**config.mk**
```make
export PLATFORM = asap7
export DESIGN_NAME = qam_symbol_sampler
export DESIGN_NICKNAME = d
export VERILOG_FILES = /design/src/rtl/qam_symbol_sampler.sv
export SDC_FILE = /design/constraint.sdc
export NUM_CORES = 1
export LEC_CHECK = 0
export BUFFER_PORTS_ARGS = -buffer_cell BUFx4_ASAP7_75t_R
export CORE_UTILIZATION = 47
export CORNER = BC
export CTS_BUF_LIST = BUFx16f_ASAP7_75t_R
export CTS_CLUSTER_DIAMETER = 5
export DETAILED_ROUTE_END_ITERATION = 8
export GPL_TIMING_DRIVEN = 0
export PLACE_DENSITY = 0.88
export SYNTH_ARGS = -nofsm -noshare
export SYNTH_HDL_FRONTEND = slang
export SYNTH_SLANG_ARGS = --single-unit
```
**constraint.sdc**
```tcl
# times in ps, capacitances in fF
create_clock -name clk -period 301 [get_ports clk]
set_clock_uncertainty 20 [all_clocks]
set_input_delay 60.2 -clock clk [delete_from_list [all_inputs] [get_ports clk]]
set_output_delay 60.2 -clock clk [all_outputs]
set_load 0.5 [all_outputs]
```
**src/rtl/qam_symbol_sampler.sv**
```systemverilog
// qam_symbol_sampler: picks one matched-filter sample per symbol, slices it to a
// Gray-coded 16-QAM symbol and queues the result in a small FIFO.
// Ports:
//   clk, reset        clock, asynchronous active-high reset
//   enable            sampling active; low holds the sample counter at 0
//   baud_rate         00=2400, 01=4800, 10=9600, 11=19200 Bd
//   sample_phase      sampling instant within the symbol (masked to SPS-1)
//   din_valid         strobe marking a new filtered sample on din_i/din_q
//   din_i, din_q      signed I/Q samples
//   sym_valid         FIFO non-empty
//   sym_data          {gray_i, gray_q} at the FIFO head
//   sym_ready         consumer pops the head when sym_valid is high
//   fifo_level        FIFO occupancy
//   overflow          sticky: a symbol was dropped on a full FIFO
//   ovf_clr           synchronous clear of overflow
module qam_symbol_sampler #(
  parameter int unsigned             DW         = 68,
  parameter int unsigned             SPS_MIN    = 8,
  parameter logic signed [DW-1:0]    THRESH     = 68'sd1 <<< 60,
  parameter int unsigned             FIFO_DEPTH = 4
) (
  input  logic                 clk,
  input  logic                 reset,
  input  logic                 enable,
  input  logic [1:0]           baud_rate,
  input  logic [5:0]           sample_phase,
  input  logic                 din_valid,
  input  logic signed [DW-1:0] din_i,
  input  logic signed [DW-1:0] din_q,
  output logic                 sym_valid,
  output logic [3:0]           sym_data,
  input  logic                 sym_ready,
  output logic [2:0]           fifo_level,
  output logic                 overflow,
  input  logic                 ovf_clr
);

  localparam int unsigned CW = 6;
  localparam int unsigned AW = $clog2(FIFO_DEPTH);

  logic [1:0]           baud_q;
  logic [CW-1:0]        cnt;
  logic [CW-1:0]        sps_mask;
  logic [CW-1:0]        phase_eff;
  logic                 baud_chg;
  logic                 capture;

  logic                 cap_valid;
  logic signed [DW-1:0] cap_i;
  logic signed [DW-1:0] cap_q;
  logic [3:0]           sym_in;

  logic [3:0]           mem [FIFO_DEPTH];
  logic [AW-1:0]        wr_ptr;
  logic [AW-1:0]        rd_ptr;
  logic [2:0]           count;
  logic                 full;
  logic                 pop;
  logic                 push_ok;
  logic                 ovf_set;

  // Samples per symbol minus one, used as wrap point and phase mask.
  always_comb begin
    sps_mask = CW'(SPS_MIN - 1);
    case (baud_rate)
      2'b00:   sps_mask = CW'(SPS_MIN * 8 - 1);
      2'b01:   sps_mask = CW'(SPS_MIN * 4 - 1);
      2'b10:   sps_mask = CW'(SPS_MIN * 2 - 1);
      default: sps_mask = CW'(SPS_MIN - 1);
    endcase
  end

  assign phase_eff = sample_phase & sps_mask;
  // A baud change restarts the symbol count; that cycle never captures.
  assign baud_chg  = (baud_rate != baud_q);
  assign capture   = din_valid & enable & ~baud_chg & (cnt == phase_eff);

  // Sample counter and baud history.
  always_ff @(posedge clk or posedge reset) begin
    if (reset) begin
      cnt    <= '0;
      baud_q <= '0;
    end else begin
      baud_q <= baud_rate;
      if (!enable || baud_chg) begin
        cnt <= '0;
      end else if (din_valid) begin
        cnt <= (cnt == sps_mask) ? '0 : cnt + CW'(1);
      end
    end
  end

  // Slice stage register.
  always_ff @(posedge clk or posedge reset) begin
    if (reset) begin
      cap_valid <= 1'b0;
      cap_i     <= '0;
      cap_q     <= '0;
    end else begin
      cap_valid <= capture;
      if (capture) begin
        cap_i <= din_i;
        cap_q <= din_q;
      end
    end
  end

  // Four-level slicer with Gray mapping 00,01,11,10 from most negative up.
  function automatic logic [1:0] gray_slice(input logic signed [DW-1:0] x);
    if (x < -THRESH)     gray_slice = 2'b00;
    else if (x < 0)      gray_slice = 2'b01;
    else if (x < THRESH) gray_slice = 2'b11;
    else                 gray_slice = 2'b10;
  endfunction

  assign sym_in = {gray_slice(cap_i), gray_slice(cap_q)};

  // A pop on a full FIFO frees the slot for a coincident push.
  assign full    = (count == 3'(FIFO_DEPTH));
  assign pop     = (count != 3'd0) & sym_ready;
  assign push_ok = cap_valid & (~full | pop);
  assign ovf_set = cap_valid & full & ~pop;

  // Symbol FIFO storage, pointers, occupancy and sticky overflow.
  always_ff @(posedge clk or posedge reset) begin
    if (reset) begin
      for (int k = 0; k < FIFO_DEPTH; k++) mem[k] <= '0;
      wr_ptr   <= '0;
      rd_ptr   <= '0;
      count    <= '0;
      overflow <= 1'b0;
    end else begin
      if (push_ok) begin
        mem[wr_ptr] <= sym_in;
        wr_ptr      <= wr_ptr + AW'(1);
      end
      if (pop) rd_ptr <= rd_ptr + AW'(1);
      case ({push_ok, pop})
        2'b10:   count <= count + 3'd1;
        2'b01:   count <= count - 3'd1;
        default: count <= count;
      endcase
      if (ovf_set)      overflow <= 1'b1;
      else if (ovf_clr) overflow <= 1'b0;
    end
  end

  assign fifo_level = count;
  assign sym_valid  = (count != 3'd0);
  assign sym_data   = mem[rd_ptr];

endmodule
```
# Word-level counts from Yosys, hierarchy flattened

Cells that the tools add are included.

Register bits: 169
Input port bits: 150
Word-level logic and storage cells: 76
Output and inout port bits: 9

Add/subtract/negate cells: 5
Multiplexer cells: 19
Eq/ne operators: 8
Order comparisons: 9
Reduce and logical (&&, ||, !) cells: 8
Bitwise operators: 14

Operator list:

| cell                   | number |
|---|---|
| $lt A68 B1 Y1 const B  | 2 |
| $lt A68 B61 Y1 const B | 2 |
| $lt A68 B62 Y1 const B | 2 |
| $mux W6                | 3 |
| $pmux W6 S3            | 1 |
| $bwmux W16             | 1 |
| $eq A6 B6 Y1           | 2 |
| $mux W4                | 3 |
| $bmux W4 S2            | 1 |
| $demux W4 S2           | 1 |
| $mux W2                | 4 |
| $and A1 B1 Y1          | 7 |
| $add A6 B1 Y6 const B  | 1 |
| $and A6 B6 Y6          | 1 |
| $ge A3 B3 Y1 const B   | 2 |
| $not A2 Y3             | 2 |
| $pmux W3 S2            | 1 |
| $reduce_bool A2 Y1     | 3 |
| $add A2 B1 Y2 const B  | 2 |
| $eq A2 B1 Y1 const B   | 2 |
| $eq A2 B2 Y1 const B   | 2 |
| $mux W1                | 4 |
| $add A3 B1 Y3 const B  | 1 |
| $eq A3 B3 Y1 const B   | 1 |
| 10 further kinds       | 12 |

# Logic depth before layout (Yosys ltp)

Gate-level depths: netlist (run 1).

Word-level depth: 6
Gate-level depth with buffers: 8

# Worst setup path before layout (run 1)

No wires, ideal clock.

Path type: input port to flip-flop
From: in baud_rate[1]
To: reg cap_i[60]
Slack: 65.8 ps
Arrival time: 200.6 ps
Cell stages on the path: 8
Buffers on the path: 3
Required time: 266.4 ps
Cells stage by stage: BUFx6f > XOR2x1 > AND3x2 > OA211x2 > BUFx6f > NAND2x2 > BUFx6f > OA21x2

Longest elaborated chain between the ends: 5
Elaborated cells on any way between the ends: 10

Ends and longest elaborated chain:

| item                                       | RTL line | text |
|---|---|---|
| start: declaration                         | 25       | `input logic [1:0] baud_rate,` |
| $eq A2 B2 Y1, or another cell as far along | 65       | `case (baud_rate)` |
| $pmux W6 S3                                | 65       |  |
| $and A6 B6 Y6                              | 73       | `assign phase_eff = sample_phase & sps_mask;` |
| $eq A6 B6 Y1                               | 76       | `assign capture = din_valid & enable & ~baud_chg & (cnt == phase_eff);` |
| $and A1 B1 Y1 *                            | 76       |  |
| end signal: assignment                     | 102      | `cap_i <= din_i;` |
| end: declaration                           | 49       | `logic signed [DW-1:0] cap_i;` |

Every way passes the cells marked *; elsewhere a longest branch is shown, timed or not.
A chain may end at the register's enable or synchronous reset.

# Final worst setup path (run 1)

From: reg rd_ptr[1]
To: out sym_data[0]

Longest elaborated chain between the ends: 4

Ends and longest elaborated chain:

| item                                        | RTL line | text |
|---|---|---|
| start: declaration                          | 55       | `logic [AW-1:0] rd_ptr;` |
| start signal: assignment                    | 137      | `if (pop) rd_ptr <= rd_ptr + AW'(1);` |
| $not A2 Y3 (not written as such)            | 150      | `assign sym_data = mem[rd_ptr];` |
| $bmux W4 S2                                 | 150      |  |
| $mux W4 (not written as such) (2 in series) | 150      |  |
| end: declaration                            | 31       | `output logic [3:0] sym_data,` |

No other way between the ends. The select of a mux whose other input is x is not followed.

==> impl_metrics.tcl, run 1 <==
set metrics [dict create \
    outcome "complete, no violations" \
    ant_nets 0 \
    slew_viol_final 0 \
    timing.final.crit_share_pct 88.4 \
    layout-drive-gt1-share_pct 33.5 \
    crit_family "buffers and inverters" \
    track_usage_pct 6.90 \
    seq_area_frac_synth_pct 47.0 \
    grt_max_degree 24 \
    worst_hold_path.endpoint "baud_q[1]" \
    async_flop_share_pct 100 \
    cts_tree "done" \
    critPathRequiredTime_ps 221 \
    post-route-util_pct 61.1 \
    htreeDepth 2 \
    grt_pass1_wl_mm 1.13 \
    yosysTopAreaCell "DFFASRHQNx1" \
    synth_top_area_share_pct 47.0 \
    drt_wl_total_um 652 \
    die-area_um2 125 \
    final.setup.tns_ps 0 \
    clk_latency_ps 33 \
    reg2reg_slack_ps 66 \
    ir_worst_vdd_v 0.00479 \
    startpoint_type "flop" \
    timing.fmax_ghz 3.76 \
    cts.clk_slew.worst_paths_ps 11 \
    fin_hold_ws_ps 12.4 \
    arrival_ps 186 \
    synth_cells 281 \
    wl_m2_um 230 \
    yosys-top-cells-count "DFFASRHQNx1 (49), INVx1 (39), OA21x2 (37)" \
    cp-startpoint "rd_ptr[1]" \
    rsz0062_at_grt "false" \
    power.leakage_uw 0.0266 \
    fp-row-count 33 \
    wl_m4_um 70 \
    cp-end-kind "output port" \
    total_power_uw 671 \
    r2r_cells 7 \
    die_h_um 11.2 \
    routedWlPerCell_um 1.48 \
    cpMostUsedCell "BUFx2" \
    die_x_um 11.2 \
    r2r_end "cap_i[62]" \
    hold_depth 1 \
    initial_core_util_pct 48.6 \
    fillers 431 \
    post-synth-top-count-cell "DFFASRHQNx1" \
    clk_path_buf_depth 2 \
    worstMarginPinSlew_ps 88.6 \
    crit_fanout 10 \
    io_buffer_count 37 \
    hold_violations 0 \
    path_cells "BUFx2, BUFx2, OA211x2, AO21x1, BUFx4" \
    hold_path_class "in -> reg" \
    grt_pass1_vias 2614 \
    maxCapViolations 0 \
    period_needed_ps 266 \
    core_um2 81.3 \
    cp.depth 5 \
    vias 2725 \
    yosys_warnings 1 \
    path_class "reg -> out" \
    pin_count 159 \
    cts_root_buffer "BUFx16f" \
    ctsHoldBuffers 0 \
    path_buf_inv 3 \
    dr.pass1.iters 4 \
    cts_sinks 49 \
    netlist_top_cells_area "DFFASRHQNx1 (47%), OA21x2 (9.6%), AO21x1 (6.6%)" \
    drt_iter0_drc 87 \
    nets 525 \
    crit_slowest_cell "DFFASRHQNx1" \
    synth_cell_type_count 30 \
    slowest_delay_ps 38 \
    vias_per_cell 6.17 \
    hpwlAfterDp_um 518 \
    worstHoldStart "baud_rate[1]" \
    yosys_register_bits 49 \
    numCtsBuffers 5 \
    cts_setup_buffers 0 \
    r2r-start "cnt[0]" \
    avgSynthCellArea_um2 0.141 \
    cts_resized 0 \
    route.detailed.drc 0 \
    gp_congestion 0.552 \
    diodes 0 \
    overflow 0 \
    maxSlewHeadroom_pct 72.3 \
    setup_viol 0 \
    wl_m3_um 334 \
    place_area_um2 47.8 \
    finalInstanceArea_um2 49.7 \
    area_growth_pct 25.9 \
    syn_area_um2 39.5 \
    ys.flop_type "DFFASRHQNx1" \
    power_density_nw_per_um2 13500 \
]
placed cells by master, fill, tap and decap left out, drive strengths merged:
master / synthesis / routed
NOR2: 9 / 9
INV: 39 / 42
OR4: 4 / 4
AND5: 2 / 2
AO21: 30 / 30
BUF: 17 / 61
AOI211: 1 / 1
XOR2: 7 / 7
AO32: 2 / 2
NAND2: 26 / 26
OR2: 2 / 2
OA211: 7 / 7
TIEHI: 1 / 49
AND4: 10 / 10
OA21: 37 / 37
AO22: 1 / 1
AND3: 13 / 13
DFFASRHQN: 49 / 49
XNOR2: 4 / 4
AND2: 4 / 4
AO221: 1 / 1
OR3: 8 / 8
AOI21: 3 / 3
OAI21: 4 / 4
power by group:
group          switching (µW)  internal, µW
combinational            83.7           111
clock                     104           159
sequential               19.6           194
total                     208           464
cell type report:
class	instances	area [µm²]	share of cell area (%)
Buffer	17	1.49	2.99
Clock buffer	5	1.60	3.23
Clock inverter	3	0.292	0.587
Inverter	39	1.71	3.43
Multi-Input combinational cell	175	17.7	35.6
Sequential cell	49	18.6	37.4
Tap cell	66	1.92	3.87
Tie cell	49	2.14	4.31
Timing Repair Buffer	39	4.30	8.65
worst register-to-register path, delay by kind of cell (launching register included):
kind / cells / stage delay (ps)
XOR/XNOR: 1 / 30
AO/OA/AOI/OAI: 3 / 55
AND/OR/NAND/NOR: 1 / 25
buffers and inverters: 2 / 35
flip-flops: 1 / 56
cell families after synthesis:
group	synth area share (%)
AO/OA/AOI/OAI	22.1
AND/OR/NAND/NOR	18.2
buffers and inverters	8.08
flip-flops	47.0
XOR/XNOR	4.54
other	0.111
stage by stage:
stage / setup slack (ps) / instances
floorplan: 65.8 / 329
global placement: 38.2 / 432
detailed placement: 36.3 / 434
CTS: 34.7 / 442
global route: 29.3 / 442
finish: 35.0 / 442
routing by layer:
layer  GRT usage (%)  part of all wire [%]
M3              14.3                    51
M4              2.63                    11
M7                 0                     0
M2              14.9                    35
M5              1.92                   2.6
M6                 0                     0
registers in the layout, indices dropped and copies added, names as in the netlist:
name        count
baud_q          2
cap_i           8
cap_q           8
cap_valid       1
cnt             6
fifo_level      3
mem            16
overflow        1
rd_ptr          2
wr_ptr          2
worst max path at each step:
stage                     slack (ps)     endpoint
after floorplan                   66    cap_i[60]
after global placement            38    cap_i[60]
after detailed placement          36    cap_q[64]
after CTS                         35  sym_data[0]
after global routing              29  sym_data[0]
final                             35  sym_data[0]
Note: power is estimated with default switching activity, not from simulation.
==> run 2, diff against run 1 <==
==> constraint.sdc (replaced) <==
# times in ps, capacitances in fF
create_clock -name clk -period 260 [get_ports clk]
set_clock_uncertainty 20 [all_clocks]
set_input_delay 52 -clock clk [delete_from_list [all_inputs] [get_ports clk]]
set_output_delay 52 -clock clk [all_outputs]
set_load 0.5 [all_outputs]
==> run 2 against run 1 <==
Die area is the same. Clock power grew 16%. Final area shrank 0.15%. Sequential power grew 15%. Via count shrank 0.55%. Worst hold slack lost 7.5 ps. Combinational power grew 14%. Sequential cell count is the same. Register-to-register slack lost 40 ps. Critical endpoint is now sym_data[2]. Largest power group unchanged. Highest routed layer unchanged.
==> impl_metrics.tcl, run 2 (synthesis gave the netlist of run 1 again) <==
set metrics [dict create \
    outcome "complete, no violations" \
    largest_reg_flops 16 \
    r2r_cells 7 \
    crit_slowest_cell "DFFASRHQNx1" \
    cts_tree "done" \
    final.setup.tns_ps 0 \
    r2r_end "cap_i[62]" \
    cts_setup_buffers 0 \
    layout-drive-gt1-share_pct 33.3 \
    gp_congestion 0.552 \
    total_power_uw 774 \
    largest_register "mem" \
    clk_path_buf_depth 2 \
    cp-end-kind "output port" \
    grt_pass1_vias 2614 \
    hpwlAfterDp_um 518 \
    path_cells "BUFx2, NAND2x1, OA211x2, AO21x1, BUFx4" \
    track_usage_pct 6.90 \
    die_x_um 11.2 \
    ctsHoldBuffers 0 \
    power.leakage_uw 0.0266 \
    vias 2710 \
    startpoint_type "flop" \
    clk_latency_ps 33 \
    arrival_ps 174 \
    final_cell_mix "DFFASRHQNx1 (49), TIEHIx1 (49), INVx1 (39), OA21x2 (37), BUFx4 (37)" \
    power_density_nw_per_um2 15600 \
    drt_iter0_drc 106 \
    worstMarginPinSlew_ps 88.3 \
    overflow 0 \
    worst_hold_path.endpoint "baud_q[1]" \
    worstHoldStart "baud_rate[1]" \
    maxCapViolations 0 \
    io_buffer_count 37 \
    slew_viol_final 0 \
    setup_viol 0 \
    diodes 0 \
    r2r-start "cnt[0]" \
    period_needed_ps 246 \
    area_growth_pct 25.7 \
    grt_pass1_wl_mm 1.13 \
    fin_hold_ws_ps 4.86 \
    htreeDepth 2 \
    cts_resized 0 \
    numCtsBuffers 5 \
    routedWlPerCell_um 1.47 \
    hold_path_class "in -> reg" \
    crit_fanout 17 \
    cts.clk_slew.worst_paths_ps 10 \
    rsz0062_at_grt "false" \
    die_h_um 11.2 \
    cts_root_buffer "BUFx16f" \
    dr.pass1.iters 4 \
    pin_count 159 \
    hold_violations 0 \
    timing.fmax_ghz 4.06 \
    path_class "reg -> out" \
    nets 524 \
    ant_nets 0 \
    cts_sinks 49 \
    largestRegisters "mem: 16 flops, cap_i: 8 flops, cap_q: 8 flops" \
    initial_core_util_pct 48.6 \
    critPathRequiredTime_ps 188 \
    route.detailed.drc 0 \
    vias_per_cell 6.15 \
    die-area_um2 125 \
    core_um2 81.3 \
    path_buf_inv 2 \
    fp-row-count 33 \
    hold_depth 1 \
    timing.final.crit_share_pct 94.7 \
    drt_wl_total_um 650 \
    ir_worst_vdd_v 0.00557 \
    slowest_delay_ps 38 \
    crit_family "buffers and inverters" \
    grt_max_degree 24 \
    reg2reg_slack_ps 26 \
    maxSlewHeadroom_pct 72.4 \
]
==> run 2: worst max path at each step <==
stage | from | end | slack (ps) | depth (start not counted)
global placement | baud_rate[1] | cap_i[60] | 5 | 9
floorplan | baud_rate[1] | cap_i[60] | 33 | 8
global route | rd_ptr[1] | sym_data[3] | 6 | 5
detailed placement | baud_rate[1] | cap_q[64] | 4 | 9
finish | rd_ptr[1] | sym_data[2] | 14 | 5
CTS | rd_ptr[1] | sym_data[0] | 2 | 5
==> run 2: cell type report <==
cell class	count	area, µm²
Buffer	16	1.41
Clock buffer	5	1.60
Clock inverter	3	0.292
Fill cell	429	31.7
Inverter	39	1.71
Multi-Input combinational cell	175	17.7
Sequential cell	49	18.6
Tap cell	66	1.92
Tie cell	49	2.14
Timing Repair Buffer	39	4.30
==> run 2: per-stage QoR <==
stage               setup WS, ps  std cells  area, µm²  utilization (%)
floorplan                   33.0        329       41.6                -
global placement            5.40        432       47.3             58.2
detailed placement          3.52        434       47.8             58.8
CTS                         1.93        442       49.7             61.1
global route                5.64        441       49.6             61.1
finish                      13.9        441       49.6             61.1
==> run 2: per-layer routing <==
layer / vias to the layer above / wire length, µm / GRT usage (%)
M7: - / 0 / 0
M6: 0 / 0 / 0
M5: 0 / 17 / 1.92
M4: 19 / 71 / 2.63
M3: 144 / 333 / 14.3
M2: 1473 / 229 / 14.9
M1: 1074 / - / -
==> run 2: where the power goes <==
group	internal [µW]	switching, µW
clock network	184	121
logic	126	95.2
registers	225	22.7
total	535	239
==> run 3, diff against run 2 <==
--- a/config.mk
+++ b/config.mk
@@ -13,6 +13,7 @@
 export DETAILED_ROUTE_END_ITERATION = 8
 export GPL_TIMING_DRIVEN = 0
 export PLACE_DENSITY = 0.88
+export RECOVER_POWER = 100
 export SYNTH_ARGS = -nofsm -noshare
 export SYNTH_HDL_FRONTEND = slang
 export SYNTH_SLANG_ARGS = --single-unit
==> run 3 against run 2 <==
Power down 0.52%. Sequential cell count unchanged. Critical path depth up 4. Largest cell class unchanged. Final area down 1.1%.
==> impl_metrics.tcl, run 3 (synthesis gave the netlist of run 1 again) <==
set metrics [dict create \
    outcome "complete, no violations" \
    power_density_nw_per_um2 15700 \
    fillers 432 \
    routedWlPerCell_um 1.47 \
    rsz0062_at_grt "false" \
    cp-startpoint "baud_rate[1]" \
    crit_fanout 10 \
    cts.clk_slew.worst_paths_ps 11 \
    timing.final.crit_share_pct 96.7 \
    layout-drive-gt1-share_pct 32.8 \
    cts_root_buffer "BUFx16f" \
    arrival_ps 248 \
    vias_per_cell 6.12 \
    timing.fmax_ghz 3.98 \
    final.setup.tns_ps 0 \
    largest_reg_flops 16 \
    post-route-util_pct 60.4 \
    numCtsBuffers 5 \
    maxCapViolations 0 \
    io_buffer_count 37 \
    vias 2699 \
    r2r_cells 6 \
    r2r-start "cnt[4]" \
    startpoint_type "primary input" \
    overflow 0 \
    gp_congestion 0.552 \
    period_needed_ps 252 \
    initial_core_util_pct 48.6 \
    ir_worst_vdd_v 0.00555 \
    hold_path_class "in -> reg" \
    diodes 0 \
    slew_viol_final 0 \
    fin_hold_ws_ps 3.57 \
    critPathRequiredTime_ps 257 \
    r2r_end "cap_q[62]" \
    largestRegisters "mem: 16 flops, cap_i: 8 flops, cap_q: 8 flops" \
    cts_sinks 49 \
    hpwlAfterDp_um 518 \
    maxSlewHeadroom_pct 75.4 \
    route.detailed.drc 0 \
    grt_pass1_wl_mm 1.13 \
    largest_register "mem" \
    fp-row-count 33 \
    cts_resized 0 \
    pin_count 159 \
    drt_wl_total_um 647 \
    ant_nets 0 \
    cts_setup_buffers 0 \
    hold_violations 0 \
    clk_latency_ps 33 \
    path_class "in -> reg" \
    nets 524 \
    die_x_um 11.2 \
    cp-end-kind "flop" \
    worstMarginPinSlew_ps 78.9 \
    cts_tree "done" \
    die-area_um2 125 \
    clk_path_buf_depth 2 \
    htreeDepth 2 \
    track_usage_pct 6.90 \
    setup_viol 0 \
    final_cell_mix "DFFASRHQNx1 (49), TIEHIx1 (49), INVx1 (39), OA21x2 (37), BUFx4 (37)" \
    ctsHoldBuffers 0 \
    dr.pass1.iters 3 \
    reg2reg_slack_ps 20 \
    grt_pass1_vias 2614 \
    core_um2 81.3 \
    grt_max_degree 24 \
    drt_iter0_drc 94 \
    area_growth_pct 24.4 \
    die_h_um 11.2 \
    power.leakage_uw 0.0259 \
    crit_end "cap_q[62]" \
]
## run 3: where the power goes
part | internal, µW | switching [µW] | leakage, µW | total, µW
Combinational | 123 | 94.5 | 0.0190 | 218
Sequential | 225 | 22.7 | 0.00511 | 247
Clock | 184 | 121 | 0.00186 | 305
Total | 532 | 238 | 0.0259 | 770
## run 3: worst min-delay path by stage
stage	startpoint	end	slack [ps]	cells after the start
after CTS	baud_rate[1]	baud_q[1]	5	1
after detailed placement	overflow	overflow	29	2
after global routing	baud_rate[1]	baud_q[1]	2	1
after floorplan	baud_rate[0]	baud_q[0]	22	0
final	baud_rate[1]	baud_q[1]	4	1
after global placement	mem[1]	mem[1]	28	2
## run 3: worst max-delay path: stages
cell,delay (ps)
BUFx4,16
BUFx2,23
XOR2x1,23
AND3x1,23
OA211x2,32
BUFx6f,15
NAND2x1,22
BUFx6f,23
OA21x2,16
## run 3: area by class of cell
class	count	area, µm²	share of cell area (%)
Tap cell	66	1.92	3.92
Timing Repair Buffer	39	3.92	7.98
Clock inverter	3	0.292	0.594
Inverter	39	1.71	3.47
Buffer	16	1.34	2.73
Multi-Input combinational cell	175	17.6	35.9
Sequential cell	49	18.6	37.8
Clock buffer	5	1.60	3.27
Tie cell	49	2.14	4.36
## run 3: metal layers
metal  track usage, %  wire [µm]  vias up
M7                  0          0        -
M6                  0          0        0
M5               1.92         17        0
M4               2.63         68       19
M3               14.3        330      136
M2               14.9        231     1470
M1                  -          -     1074
## run 3: per-stage QoR
stage / area, µm² / std cells / worst slack (ps) / power [µW]
global placement: 47.3 / 432 / 5.40 / 470
detailed placement: 47.8 / 434 / 3.52 / 477
floorplan: 41.6 / 329 / 33.0 / 421
finish: 49.1 / 441 / 8.49 / 770
global route: 49.1 / 441 / 3.00 / 796
CTS: 49.7 / 442 / 1.93 / 782
